<file path="src/rtl/axis_udp_filter_arb.sv">
// Frame-level round-robin arbiter feeding one AXI-Stream UDP filter input from NUM_PORTS sources.
// Optional stall abort/drain logic is compiled in with `define AXIS_UDP_FILTER_ARB_TIMEOUT_EN.
module axis_udp_filter_arb #(
    parameter int unsigned NUM_PORTS       = 4,
    parameter int unsigned AXIS_DATA_WIDTH = 64,
    parameter int unsigned TIMEOUT_CYCLES  = 1024
) (
    input  logic                                       axis_clk,
    input  logic                                       axis_s_rst_n,
    input  logic                                       en,
    input  logic [NUM_PORTS-1:0]                       s_axis_tvalid,
    input  logic [NUM_PORTS*AXIS_DATA_WIDTH-1:0]       s_axis_tdata,
    input  logic [NUM_PORTS*(AXIS_DATA_WIDTH/8)-1:0]   s_axis_tstrb,
    input  logic [NUM_PORTS-1:0]                       s_axis_tlast,
    output logic [NUM_PORTS-1:0]                       s_axis_tready,
    output logic                                       m_axis_tvalid,
    output logic [AXIS_DATA_WIDTH-1:0]                 m_axis_tdata,
    output logic [AXIS_DATA_WIDTH/8-1:0]               m_axis_tstrb,
    output logic                                       m_axis_tlast,
    input  logic                                       m_axis_tready,
    output logic [NUM_PORTS-1:0]                       grant_o,
    output logic                                       busy_o,
    output logic                                       timeout_o
);

    localparam int unsigned STRB_W = AXIS_DATA_WIDTH / 8;
    localparam int unsigned IDX_W  = $clog2(NUM_PORTS);

    localparam logic [1:0] IDLE  = 2'd0;
    localparam logic [1:0] SEND  = 2'd1;
`ifdef AXIS_UDP_FILTER_ARB_TIMEOUT_EN
    localparam logic [1:0] ABORT = 2'd2;
    localparam logic [1:0] DRAIN = 2'd3;
`endif

    if (NUM_PORTS < 2 || NUM_PORTS > 8 || TIMEOUT_CYCLES < 2) begin : g_param_check
        $error("axis_udp_filter_arb: parameter out of range");
    end

    logic [1:0]             state_q;
    logic [IDX_W-1:0]       last_q;   // also the index of the current grant while busy
    logic                   pick_found;
    logic [IDX_W-1:0]       pick_idx;
    int unsigned            cand;

    logic                   g_valid;
    logic                   g_last;
    logic [AXIS_DATA_WIDTH-1:0] g_data;
    logic [STRB_W-1:0]      g_strb;
    logic                   hs;

    assign g_valid = s_axis_tvalid[last_q];
    assign g_last  = s_axis_tlast[last_q];
    assign g_data  = s_axis_tdata[last_q*AXIS_DATA_WIDTH +: AXIS_DATA_WIDTH];
    assign g_strb  = s_axis_tstrb[last_q*STRB_W +: STRB_W];
    assign hs      = m_axis_tvalid & m_axis_tready;
    assign busy_o  = (state_q != IDLE);

    // Search starts just after the previous winner so every requester is served in turn.
    always_comb begin
        pick_found = 1'b0;
        pick_idx   = '0;
        cand       = 0;
        for (int unsigned k = 1; k <= NUM_PORTS; k++) begin
            cand = (32'(last_q) + k) % NUM_PORTS;
            if (!pick_found && s_axis_tvalid[cand]) begin
                pick_found = 1'b1;
                pick_idx   = IDX_W'(cand);
            end
        end
    end

    always_comb begin
        m_axis_tvalid = 1'b0;
        m_axis_tdata  = '0;
        m_axis_tstrb  = '0;
        m_axis_tlast  = 1'b0;
        s_axis_tready = '0;
        case (state_q)
            SEND: begin
                m_axis_tvalid         = g_valid;
                m_axis_tdata          = g_data;
                m_axis_tstrb          = g_strb;
                m_axis_tlast          = g_last;
                s_axis_tready[last_q] = m_axis_tready;
            end
`ifdef AXIS_UDP_FILTER_ARB_TIMEOUT_EN
            ABORT: begin
                m_axis_tvalid = 1'b1;
                m_axis_tlast  = 1'b1;
            end
            DRAIN: s_axis_tready[last_q] = 1'b1;
`endif
            default: ;
        endcase
    end

`ifdef AXIS_UDP_FILTER_ARB_TIMEOUT_EN
    logic [15:0] stall_q;

    always_ff @(posedge axis_clk) begin
        if (!axis_s_rst_n) begin
            state_q   <= IDLE;
            last_q    <= IDX_W'(NUM_PORTS - 1);
            grant_o   <= '0;
            stall_q   <= '0;
            timeout_o <= 1'b0;
        end else begin
            timeout_o <= 1'b0;
            case (state_q)
                IDLE: if (en && pick_found) begin
                    state_q <= SEND;
                    last_q  <= pick_idx;
                    grant_o <= NUM_PORTS'(1) << pick_idx;
                    stall_q <= '0;
                end
                SEND: begin
                    if (hs && m_axis_tlast) begin
                        state_q <= IDLE;
                        grant_o <= '0;
                    end else if (hs) begin
                        stall_q <= '0;
                    end else if (stall_q == 16'(TIMEOUT_CYCLES - 1)) begin
                        state_q <= ABORT;
                    end else begin
                        stall_q <= stall_q + 16'd1;
                    end
                end
                ABORT: if (m_axis_tready) begin
                    state_q   <= DRAIN;
                    timeout_o <= 1'b1;
                end
                DRAIN: if (g_valid && g_last) begin
                    state_q <= IDLE;
                    grant_o <= '0;
                end
                default: state_q <= IDLE;
            endcase
        end
    end
`else
    assign timeout_o = 1'b0;

    always_ff @(posedge axis_clk) begin
        if (!axis_s_rst_n) begin
            state_q <= IDLE;
            last_q  <= IDX_W'(NUM_PORTS - 1);
            grant_o <= '0;
        end else begin
            case (state_q)
                IDLE: if (en && pick_found) begin
                    state_q <= SEND;
                    last_q  <= pick_idx;
                    grant_o <= NUM_PORTS'(1) << pick_idx;
                end
                SEND: if (hs && m_axis_tlast) begin
                    state_q <= IDLE;
                    grant_o <= '0;
                end
                default: state_q <= IDLE;
            endcase
        end
    end
`endif

endmodule

</file>
<file path="config.mk">
export PLATFORM = asap7
export DESIGN_NAME = axis_udp_filter_arb
export DESIGN_NICKNAME = d
export VERILOG_FILES = /design/src/rtl/axis_udp_filter_arb.sv
export SDC_FILE = /design/constraint.sdc
export NUM_CORES = 1
export LEC_CHECK = 0
export ABC_AREA = 1
export BUFFER_PORTS_ARGS = -buffer_cell BUFx2_ASAP7_75t_R
export CAP_MARGIN = 20
export CORE_AREA = 1.2 1.2 12 12.2
export CORNER = TC
export DETAILED_ROUTE_END_ITERATION = 12
export DIE_AREA = 0 0 13.2 13.4
export PLACE_DENSITY = 0.94
export RECOVER_POWER = 100
export SKIP_CTS_REPAIR_TIMING = 1
export SLEW_MARGIN = 40
export SYNTH_ARGS = -nofsm -noshare
export SYNTH_HDL_FRONTEND = slang
export SYNTH_SLANG_ARGS = --single-unit
</file>
<file path="constraint.sdc">
# times in ps, capacitances in fF
create_clock -name axis_clk -period 720 [get_ports axis_clk]
set_input_delay 72 -clock axis_clk [delete_from_list [all_inputs] [get_ports axis_clk]]
set_output_delay 72 -clock axis_clk [all_outputs]
set_load 0.5 [all_outputs]
</file>
## Word level (Yosys, flattened, before mapping)

Cells that the tools add are included.
W data, S select, Z words.

| cells by class | value |
|---|---|
| shift operators | 3 |
| reduce and logical (&&, ||, !) cells | 15 |
| multiplexer cells | 33 |
| $lt $le $gt $ge | 6 |
| bitwise logic cells | 2 |
| add/sub/neg operators | 4 |
| equality and inequality tests | 3 |

Operators with widths:

| operator | count |
|---|---|
| $shiftx A256 B9 Y64 | 1 |
| $mux W64 | 1 |
| $shiftx A32 B6 Y8 | 1 |
| $lt A2 B3 Y1 const B | 5 |
| $mux W1 | 13 |
| $bmux W1 S2 | 6 |
| $mux W2 | 6 |
| $mux W4 | 3 |
| $mux W8 | 1 |
| $pmux W4 S2 | 1 |
| $logic_and A1 B1 Y1 | 6 |
| $add A2 B1 Y2 const B | 2 |
| $add A2 B2 Y2 const B | 2 |
| $and A4 B4 Y4 | 1 |
| $ne A2 B2 Y1 const B | 2 |
| $pmux W2 S2 | 1 |
| $reduce_and A2 Y1 | 2 |
| $reduce_bool A2 Y1 | 2 |
| $shl A1 B2 Y4 const A | 1 |
| $logic_not A1 Y1 | 3 |
| $reduce_and A3 Y1 | 1 |
| $demux W1 S2 | 1 |
| $eq A2 B1 Y1 const B | 1 |
| $ge A2 B1 Y1 const B | 1 |
| other kinds (2) | 2 |

| storage, ports and cells | value |
|---|---|
| register bits | 8 |
| word-level logic and storage cells | 69 |
| input bits | 300 |

## Longest topological paths before layout

Gate-level depths: netlist of the first run.

| logic depth | value |
|---|---|
| word-level depth | 16 |
| depth in mapped cells | 11 |
| mapped depth without buffers | 10 |

## Least setup slack after synthesis of the first run

OpenSTA, ideal clock, no wires.

| path | value |
|---|---|
| path kind | register -> output |
| start | register last_q[1] |
| end | output port m_axis_tdata[11] |
| arrival | 234.1 ps |
| stages on the path, launching flop included | 8 |
| setup slack | 413.9 ps |
| path buffers | 3 |
| path through | DFFHQNx1 BUFx12f INVx1 NOR2x1 BUFx2 BUFx2 AO22x1 OA21x2 |

| on the way | value |
|---|---|
| word-level cells in the longest chain between the ends | 2 |

Ends and longest elaborated chain:

| what | line | source |
|---|---|---|
| start: declaration | 41 | `logic [IDX_W-1:0] last_q;` |
| start signal: assignment | 147 | `last_q <= IDX_W'(NUM_PORTS - 1);` |
| start signal: assignment | 153 | `last_q <= pick_idx;` |
| $shiftx A256 B9 Y64 | 54 | `assign g_data = s_axis_tdata[last_q*AXIS_DATA_WIDTH +: AXIS_DATA_WIDTH];` |
| $mux W64 | 79 | `case (state_q)` |
| end: declaration | 17 | `output logic [AXIS_DATA_WIDTH-1:0] m_axis_tdata,` |

Every way passes these cells.

## Final worst setup path of the first run

| path | value |
|---|---|
| start | register last_q[0] |
| end | output port m_axis_tdata[10] |

The elaborated chain is that of the path after synthesis.

==> results of run 1 <==
## worst reg2reg max path, stage by stage (launching register included)
cell	delay, ps
DFFHQNx1	58
INVx1	119
BUFx2	107
NAND2x1	27
NOR2x1	18
NAND2x1	19
AND2x2	36
NAND2x1	16
AOI21x1	13
## cells in the mapped netlist
cell / instances
INVx6: 1
OR2x2: 1
AND2x2: 11
AND3x1: 4
XNOR2x1: 1
AND2x4: 1
INVx1: 12
OAI21x1: 8
AOI21x1: 11
AO21x1: 6
NOR2x1: 14
NAND2x1: 20
NAND3x1: 1
OA21x2: 74
BUFx12f: 3
AO22x1: 144
NOR2x2: 4
BUFx2: 41
TIELOx1: 1
AOI22x1: 2
NAND2x2: 5
INVx2: 1
XOR2x1: 1
DFFHQNx1: 7
## kinds of logic (layout without fill, tap and decap cells)
family,after synthesis,count (layout),share of synthesized area
buffers and inverters,58,410,0.106
AOI/OAI and AO/OA,245,245,0.696
and+or+nand+nor,61,61,0.141
DFF,7,7,0.0482
xor gates and xnor gates,2,2,0.00826
other,1,1,0.00103
## sequential cells by signal, indices dropped and copies added, names as in the netlist
| signal | count |
|---|---|
| last_q | 2 |
| grant_o | 4 |
| state_q | 1 |
## path summary, 6_finish.rpt
kind,to,cells after the start
hold / removal,state_q[0],2
hold reg to reg,grant_o[2],3
setup / recovery,m_axis_tdata[10],7
setup reg to reg,grant_o[0],8
## stage by stage
step / hold WS (ps) / instances / worst slack, ps
finish: 50.4 / 806 / 189
floorplan: 68.0 / 374 / 414
detailed placement: 70.6 / 802 / 308
global placement: 69.4 / 798 / 234
CTS: 50.3 / 806 / 257
global route: 48.9 / 806 / 173
## power groups by stage
stage / clock (mW) / sequential (mW) / combinational [mW]
final: 0.0132 / 0.0184 / 0.162
after global routing: 0.0140 / 0.0185 / 0.170
after CTS: 0.0133 / 0.0185 / 0.162
after detailed placement: 0 / 0.0188 / 0.162
after global placement: 0 / 0.0186 / 0.159
after floorplan: 0 / 0.0155 / 0.116
## layer usage
metal | up-vias | wire length (µm) | share of wire | global-route usage
M7 | - | 0 | 0 | 0
M6 | 0 | 0 | 0 | 0
M5 | 0 | 287 | 0.13 | 0.0958
M4 | 247 | 385 | 0.18 | 0.0654
M3 | 705 | 867 | 0.40 | 0.238
M2 | 2752 | 604 | 0.28 | 0.273
M1 | 2159 | - | - | -
## cell usage in the layout (no fill, tap or decap), drive strengths merged
cell and count:
OA21 74, AOI21 11, AO22 144, XOR2 1
OAI21 8, NAND3 1, TIELO 1, BUF 396
AND2 12, NAND2 25, OR2 1, DFFHQN 7
INV 14, XNOR2 1, AND3 4, AOI22 2
AO21 6, NOR2 18
## area by class of cell
type / instances / area [µm²] / area share
tie: 1 / 0.0437 / 0.000623
sequential: 7 / 2.04 / 0.0291
multi-input combinational: 308 / 35.6 / 0.508
clock buffer: 4 / 0.379 / 0.00540
timing repair buffer: 392 / 29.1 / 0.414
tap: 80 / 2.33 / 0.0332
inverter: 14 / 0.700 / 0.00997
==> impl_metrics.tcl, run 1 <==
set metrics [dict create \
    internal-power_mw 0.112 \
    drive_gt1_frac 0.678 \
    skew_ps 1.10 \
    max_slew.worst_pin.slew_ps 275 \
    antenna_left 0 \
    finalMaxSlewViolations 0 \
    ys_types 24 \
    synth.area.top_cells "AO22x1 (45%), OA21x2 (18%), BUFx2 (7.1%)" \
    switching_share 0.421 \
    cp.required_ps 648 \
    core_um2 116 \
    gp_congestion 0.568 \
    period_share 0.738 \
    io_pins 384 \
    path_buf_inv 4 \
    synth_area_leader_cell "AO22x1" \
    avgSynthCellArea_um2 0.113 \
    vias_per_cell 7.27 \
    grt_pass1_vias 5336 \
    hold_class "in2reg" \
    clk_pin_slew_ps 13 \
    first_pass_iters 4 \
    numCtsBuffers 3 \
    grt_pass1_wl_um 3030 \
    tns_ps 0 \
    grt_max_degree 47 \
    utilization 0.605 \
    clock-root-buffer "BUFx4" \
    dpl.hpwl_um 1880 \
    antenna_cells 0 \
    seqPwrFrac 0.095 \
    cp_slowest_stage_delay_ps 140 \
    synth.cell_area_um2 42.4 \
    p_switching_mw 0.0816 \
    end_kind "primary output" \
    hold_viol 0 \
    min_period_ps 531 \
    worstSetupStartpointType "flop" \
    hp-start "axis_s_rst_n" \
    synthCells 374 \
    relSlewSlack 0.140 \
    yosys_warnings 1 \
    die_area_um2 177 \
    globalRouteOverflowTotal 0 \
    ff2ff_setup_slack_ps 301 \
    critPathMaxFanout 37 \
    ys_seq_area_frac 0.0482 \
    p_clk_frac 0.068 \
    finalSetupViolations 0 \
    synth_top_area_frac 0.446 \
    synth_seq_cells 7 \
    max-vdd-ir-drop_v 0.00100 \
    report.power.total_mw 0.194 \
    path_cells "INVx6, NOR2x1, BUFx2, BUFx2, AO22x1, OA21x2, BUFx2" \
    cts_tree "built" \
    critPathSlowestCell "DFFHQNx1" \
    cp.arrival_ps 459 \
    wl_per_cell_um 2.66 \
    cts_num_sinks 7 \
    r2r-start "state_q[0]" \
    synth_nets 674 \
    critPathTopFamily "buffers and inverters" \
    finalInstanceArea_um2 70.2 \
    crit_type "reg2out" \
    startpoint "last_q[0]" \
    grt_usage 0.136 \
    die_h_um 13.4 \
    maxCapViolCount 0 \
    combPwrFrac 0.837 \
    n_fill_cell 620 \
    place_area_um2 70.1 \
    clk_path_buf_depth 2 \
    clkLatencyLatePin_ps 46 \
    outcome "completed" \
    timing.fmax_mhz 1880 \
    syn_to_final_growth_pct 65.6 \
    portBuffers 382 \
    crit_top_cell "BUFx2" \
    row_count 40 \
    die_x_um 13.2 \
    drtIter0Drc 65 \
    nets 1027 \
    rsz0062_at_grt "false" \
    htree_num_levels 1 \
    vias 5863 \
    routed_wl_um 2150 \
    drc 0 \
    p_per_area_nw_per_um2 2760 \
    p_leak_nw 61.6 \
    start_util 0.365 \
]
(Power assumes the default switching activity.)
==> run 2: changes to the inputs <==
Settings changed: CORE_AREA 1.2 1.2 12 12.2 to default, CORE_MARGIN from default to 1.2, CORE_UTILIZATION from default to 37, DIE_AREA 0 0 13.2 13.4 to default, PLACE_DENSITY 0.94 to 0.95.
Clock period 720 ps to 510 ps, I/O delays scaled along.
==> run 2 against run 1 <==
Compared with the run above:
- worst setup slack worse by 120 ps
- critical path depth down 2
- clock power increased by 40%
- largest cell class unchanged
- core utilization up 2.2 points
- sequential cell count is the same
- clock skew rose by 0.38 ps
- via count rose by 0.84%
- sequential power increased by 28%
==> impl_metrics.tcl, run 2 (synthesized netlist as in run 1, its figures left out) <==
set metrics [dict create \
    cp.arrival_ps 394 \
    die_x_um 13.1 \
    outcome "completed" \
    numCtsBuffers 3 \
    gp_congestion 0.561 \
    start_util 0.378 \
    maxCapViolCount 0 \
    crit_top_cell "BUFx2" \
    grt_usage 0.138 \
    use_m3 0.256 \
    clk_path_buf_depth 2 \
    max_slew.worst_pin.slew_ps 154 \
    report.power.total_mw 0.274 \
    place_area_um2 70.2 \
    finalMaxSlewViolations 0 \
    dpl.hpwl_um 1880 \
    clkLatencyLatePin_ps 46 \
    min_path_cells 2 \
    dr_wl_m3_um 871 \
    internal-power_mw 0.158 \
    n_fill_cell 607 \
    io_pins 384 \
    wl_per_cell_um 2.67 \
    combPwrFrac 0.847 \
    die_area_um2 172 \
    die_h_um 13.1 \
    cts_tree "built" \
    tns_ps 0 \
    vias_per_cell 7.34 \
    row_count 39 \
    portBuffers 382 \
    largest-register "grant_o" \
    grt_max_degree 75 \
    path_depth 5 \
    end_kind "primary output" \
    antenna_left 0 \
    drtIter0Drc 53 \
    p_clk_frac 0.068 \
    largest_register_ffs 4 \
    seqPwrFrac 0.086 \
    globalRouteOverflowTotal 0 \
    p_leak_nw 61.4 \
    reg.largest.list "grant_o: 4 flops, last_q: 2 flops, state_q: 1 flops" \
    cp_slowest_stage_delay_ps 98 \
    relSlewSlack 0.520 \
    p_switching_mw 0.116 \
    grt_pass1_wl_um 2960 \
    critPathSlowestCell "DFFHQNx1" \
    drc 0 \
    hold_viol 0 \
    htree_num_levels 1 \
    finalInstanceArea_um2 70.3 \
    vias 5912 \
    wl_m2_um 565 \
    switching_share 0.422 \
    finalSetupViolations 0 \
    first_pass_iters 3 \
    rr_worst_depth 10 \
    clk_pin_slew_ps 13 \
    nets 1028 \
    whs_ps 29.3 \
    max-vdd-ir-drop_v 0.00140 \
    rsz0062_at_grt "false" \
    critPathTopFamily "flip-flops" \
    antenna_cells 0 \
    drive_gt1_frac 0.678 \
    path_buf_inv 2 \
    hold_class "in2reg" \
    grt.busiest_layer "M2" \
    critPathMaxFanout 51 \
    syn_to_final_growth_pct 65.8 \
    p_per_area_nw_per_um2 3900 \
    timing.fmax_mhz 2250 \
    worstSetupStartpointType "flop" \
    crit_type "reg2out" \
    grt.m4_usage 0.0684 \
    cts_num_sinks 7 \
    skew_ps 1.49 \
    cp.required_ps 459 \
    routed_wl_um 2150 \
    period_share 0.873 \
    core_um2 112 \
    clock-root-buffer "BUFx4" \
    most-common-layout-cells "BUFx2 (387), AO22x1 (144), OA21x2 (74), NAND2x1 (21), NOR2x1 (15)" \
    wl_m4_um 414 \
    grt_pass1_vias 5474 \
    m2_usage 0.269 \
    min_period_ps 445 \
    path_cells "AND2x2, BUFx2, AO22x1, OA21x2, BUFx2" \
    final_common_cell "BUFx2" \
]
==> run 2: power by group through the flow <==
stage | combinational [mW] | clock (mW) | sequential [mW]
6_report | 0.232 | 0.0185 | 0.0235
5_1_grt | 0.242 | 0.0194 | 0.0236
4_1_cts | 0.234 | 0.0185 | 0.0235
3_5_place_dp | 0.233 | 0 | 0.0240
3_3_place_gp | 0.228 | 0 | 0.0239
2_1_floorplan | 0.164 | 0 | 0.0218
==> run 2: cell type report <==
cell class	instances	area (µm²)	share of cell area
Clock buffer	4	0.379	0.00539
Inverter	14	0.700	0.00996
Multi-Input combinational cell	308	35.6	0.507
Sequential cell	7	2.04	0.0290
Tap cell	78	2.27	0.0324
Tie cell	1	0.0437	0.000622
Timing Repair Buffer	393	29.2	0.415
==> run 2: per-stage QoR <==
stage	instances	worst slack (ps)	utilization
5_1_grt	805	57.2	0.627
4_1_cts	805	90.4	0.630
2_1_floorplan	374	225	-
6_report	805	64.7	0.627
3_5_place_dp	801	134	0.627
3_3_place_gp	799	143	0.622
==> run 2: routing by layer <==
metal | vias to the layer above | share of wire
M4 | 268 | 0.19
M6 | 0 | 0
M3 | 699 | 0.40
M1 | 2159 | -
M5 | 0 | 0.14
M2 | 2786 | 0.26
M7 | - | 0
==> run 2: worst paths after layout <==
kind / start / end / slack [ps]
max: last_q[1] / m_axis_tdata[63] / 65
min reg2reg: grant_o[3] / grant_o[3] / 71
max reg2reg: last_q[0] / grant_o[0] / 107
min: axis_s_rst_n / state_q[0] / 29
==> run 3: changes to the inputs <==
Settings changed: CELL_PAD_IN_SITES_DETAIL_PLACEMENT from default to 1, CELL_PAD_IN_SITES_GLOBAL_PLACEMENT from default to 1, CORE_ASPECT_RATIO from default to 1.2, CORE_UTILIZATION 37 to 24.
Clock period 510 ps to 450 ps, I/O delays scaled along.
==> run 3 against run 2 <==
Compared with the run above:
- final cell count increased by 3.6%
- clock skew decreased by 0.28 ps
- combinational power increased by 13%
- worst setup slack got worse by 19 ps
- cell area increased by 0.71%
- via count decreased by 1.4%
- power increased by 16%
- critical endpoint is now m_axis_tdata[46]
==> impl_metrics.tcl, run 3 (synthesized netlist as in run 1, its figures left out) <==
set metrics [dict create \
    io_pins 384 \
    p_leak_nw 60.7 \
    min_path_cells 2 \
    drc 0 \
    routed_wl_um 2290 \
    crit_top_cell "BUFx2" \
    row_count 53 \
    core_um2 172 \
    stdcell_count 834 \
    crit_type "reg2out" \
    clk_pin_slew_ps 14 \
    max_slew.worst_pin.slew_ps 175 \
    rsz0062_at_grt "false" \
    timing.fmax_mhz 2470 \
    antenna_cells 0 \
    largest_register_ffs 4 \
    die_x_um 14.5 \
    hold_class "in2reg" \
    grt_max_degree 45 \
    critPathTopFamily "buffers and inverters" \
    largest-register "grant_o" \
    wl_m4_um 424 \
    grt_pass1_wl_um 3230 \
    grt_usage 0.104 \
    clkLatencyLatePin_ps 47 \
    start_util 0.246 \
    die_area_um2 246 \
    reg.largest.list "grant_o: 4 flops, last_q: 2 flops, state_q: 1 flops" \
    vias 5827 \
    portBuffers 382 \
    path_buf_inv 4 \
    most-common-layout-cells "BUFx2 (388), AO22x1 (144), OA21x2 (74), NAND2x1 (22), NOR2x1 (15)" \
    finalInstanceArea_um2 70.8 \
    drive_gt1_frac 0.676 \
    crit_end "m_axis_tdata[46]" \
    outcome "completed" \
    wl_m2_um 708 \
    cp.arrival_ps 359 \
    rr_worst_depth 10 \
    path_depth 7 \
    grt_pass1_vias 5568 \
    clk_path_buf_depth 2 \
    critPathMaxFanout 44 \
    path_cells "BUFx2, INVx1, NOR2x1, BUFx3, AO22x1, OA21x2, BUFx2" \
    antenna_left 0 \
    skew_ps 1.20 \
    max-vdd-ir-drop_v 0.00106 \
    nets 1029 \
    gp_congestion 0.598 \
    dp_cells 830 \
    drtIter0Drc 101 \
    final_common_cell "BUFx2" \
    startpoint "last_q[1]" \
    reg2reg_to "grant_o[0]" \
    cp_slowest_stage_delay_ps 49 \
    clock-root-buffer "BUFx4" \
    relSlewSlack 0.452 \
    first_pass_iters 4 \
    worstSetupStartpointType "flop" \
    min_period_ps 404 \
    finalSetupViolations 0 \
    whs_ps 21.9 \
    place_area_um2 70.6 \
    r2r-start "last_q[0]" \
    syn_to_final_growth_pct 67.0 \
    finalMaxSlewViolations 0 \
    htree_num_levels 1 \
    cts_tree "built" \
    cp.required_ps 405 \
    end_kind "primary output" \
    maxCapViolCount 0 \
    p_per_area_nw_per_um2 4490 \
    wl_per_cell_um 2.75 \
    dpl.hpwl_um 1970 \
    ff2ff_setup_slack_ps 78 \
    cts_num_sinks 7 \
    vias_per_cell 6.99 \
    critPathSlowestCell "AO22x1" \
    globalRouteOverflowTotal 0 \
    dr_wl_m3_um 927 \
    hold_viol 0 \
    period_share 0.898 \
    die_h_um 17.0 \
    numCtsBuffers 3 \
    tns_ps 0 \
]
run 3: per-stage QoR:
step	util	setup WS, ps	power (mW)
after floorplan	-	171	0.211
after global placement	0.410	115	0.289
after detailed placement	0.410	108	0.292
after CTS	0.413	66.4	0.322
after global routing	0.411	37.9	0.334
final	0.411	45.8	0.318
run 3: report_power, final:
| part | switching (mW) | internal (mW) | total, mW |
|---|---|---|---|
| logic | 0.123 | 0.140 | 0.263 |
| registers | 0.00221 | 0.0228 | 0.0250 |
| clock network | 0.00849 | 0.0212 | 0.0297 |
run 3: final cells by class:
cell class,count,area (µm²)
Clock buffer,4,0.510
Fill cell,1254,102
Inverter,14,0.685
Multi-Input combinational cell,308,35.6
Sequential cell,7,2.04
Tap cell,106,3.09
Tie cell,1,0.0437
Timing Repair Buffer,394,28.8
run 3: worst min-delay path by stage:
stage,slack [ps],endpoint,start
floorplan,52,state_q[0],axis_s_rst_n
detailed placement,70,grant_o[2],grant_o[2]
CTS,22,state_q[0],axis_s_rst_n
global placement,69,grant_o[1],grant_o[1]
finish,22,state_q[0],axis_s_rst_n
global route,21,state_q[0],axis_s_rst_n
run 3: worst reg2reg max path: stages, from the launching register on:
cell,delay [ps]
DFFHQNx1,82
BUFx2,61
AND2x2,40
NOR2x1,26
NAND2x2,14
NOR2x1,28
NAND2x2,13
NAND2x1,29
AND2x2,39
NAND2x1,14
AOI21x1,13
run 3: routing by layer:
metal,part of all wire,vias up,track usage
M6,0,0,0
M3,0.40,600,0.191
M7,0,-,0
M4,0.19,183,0.0676
M2,0.31,2882,0.203
M5,0.10,0,0.0543
M1,-,2162,-
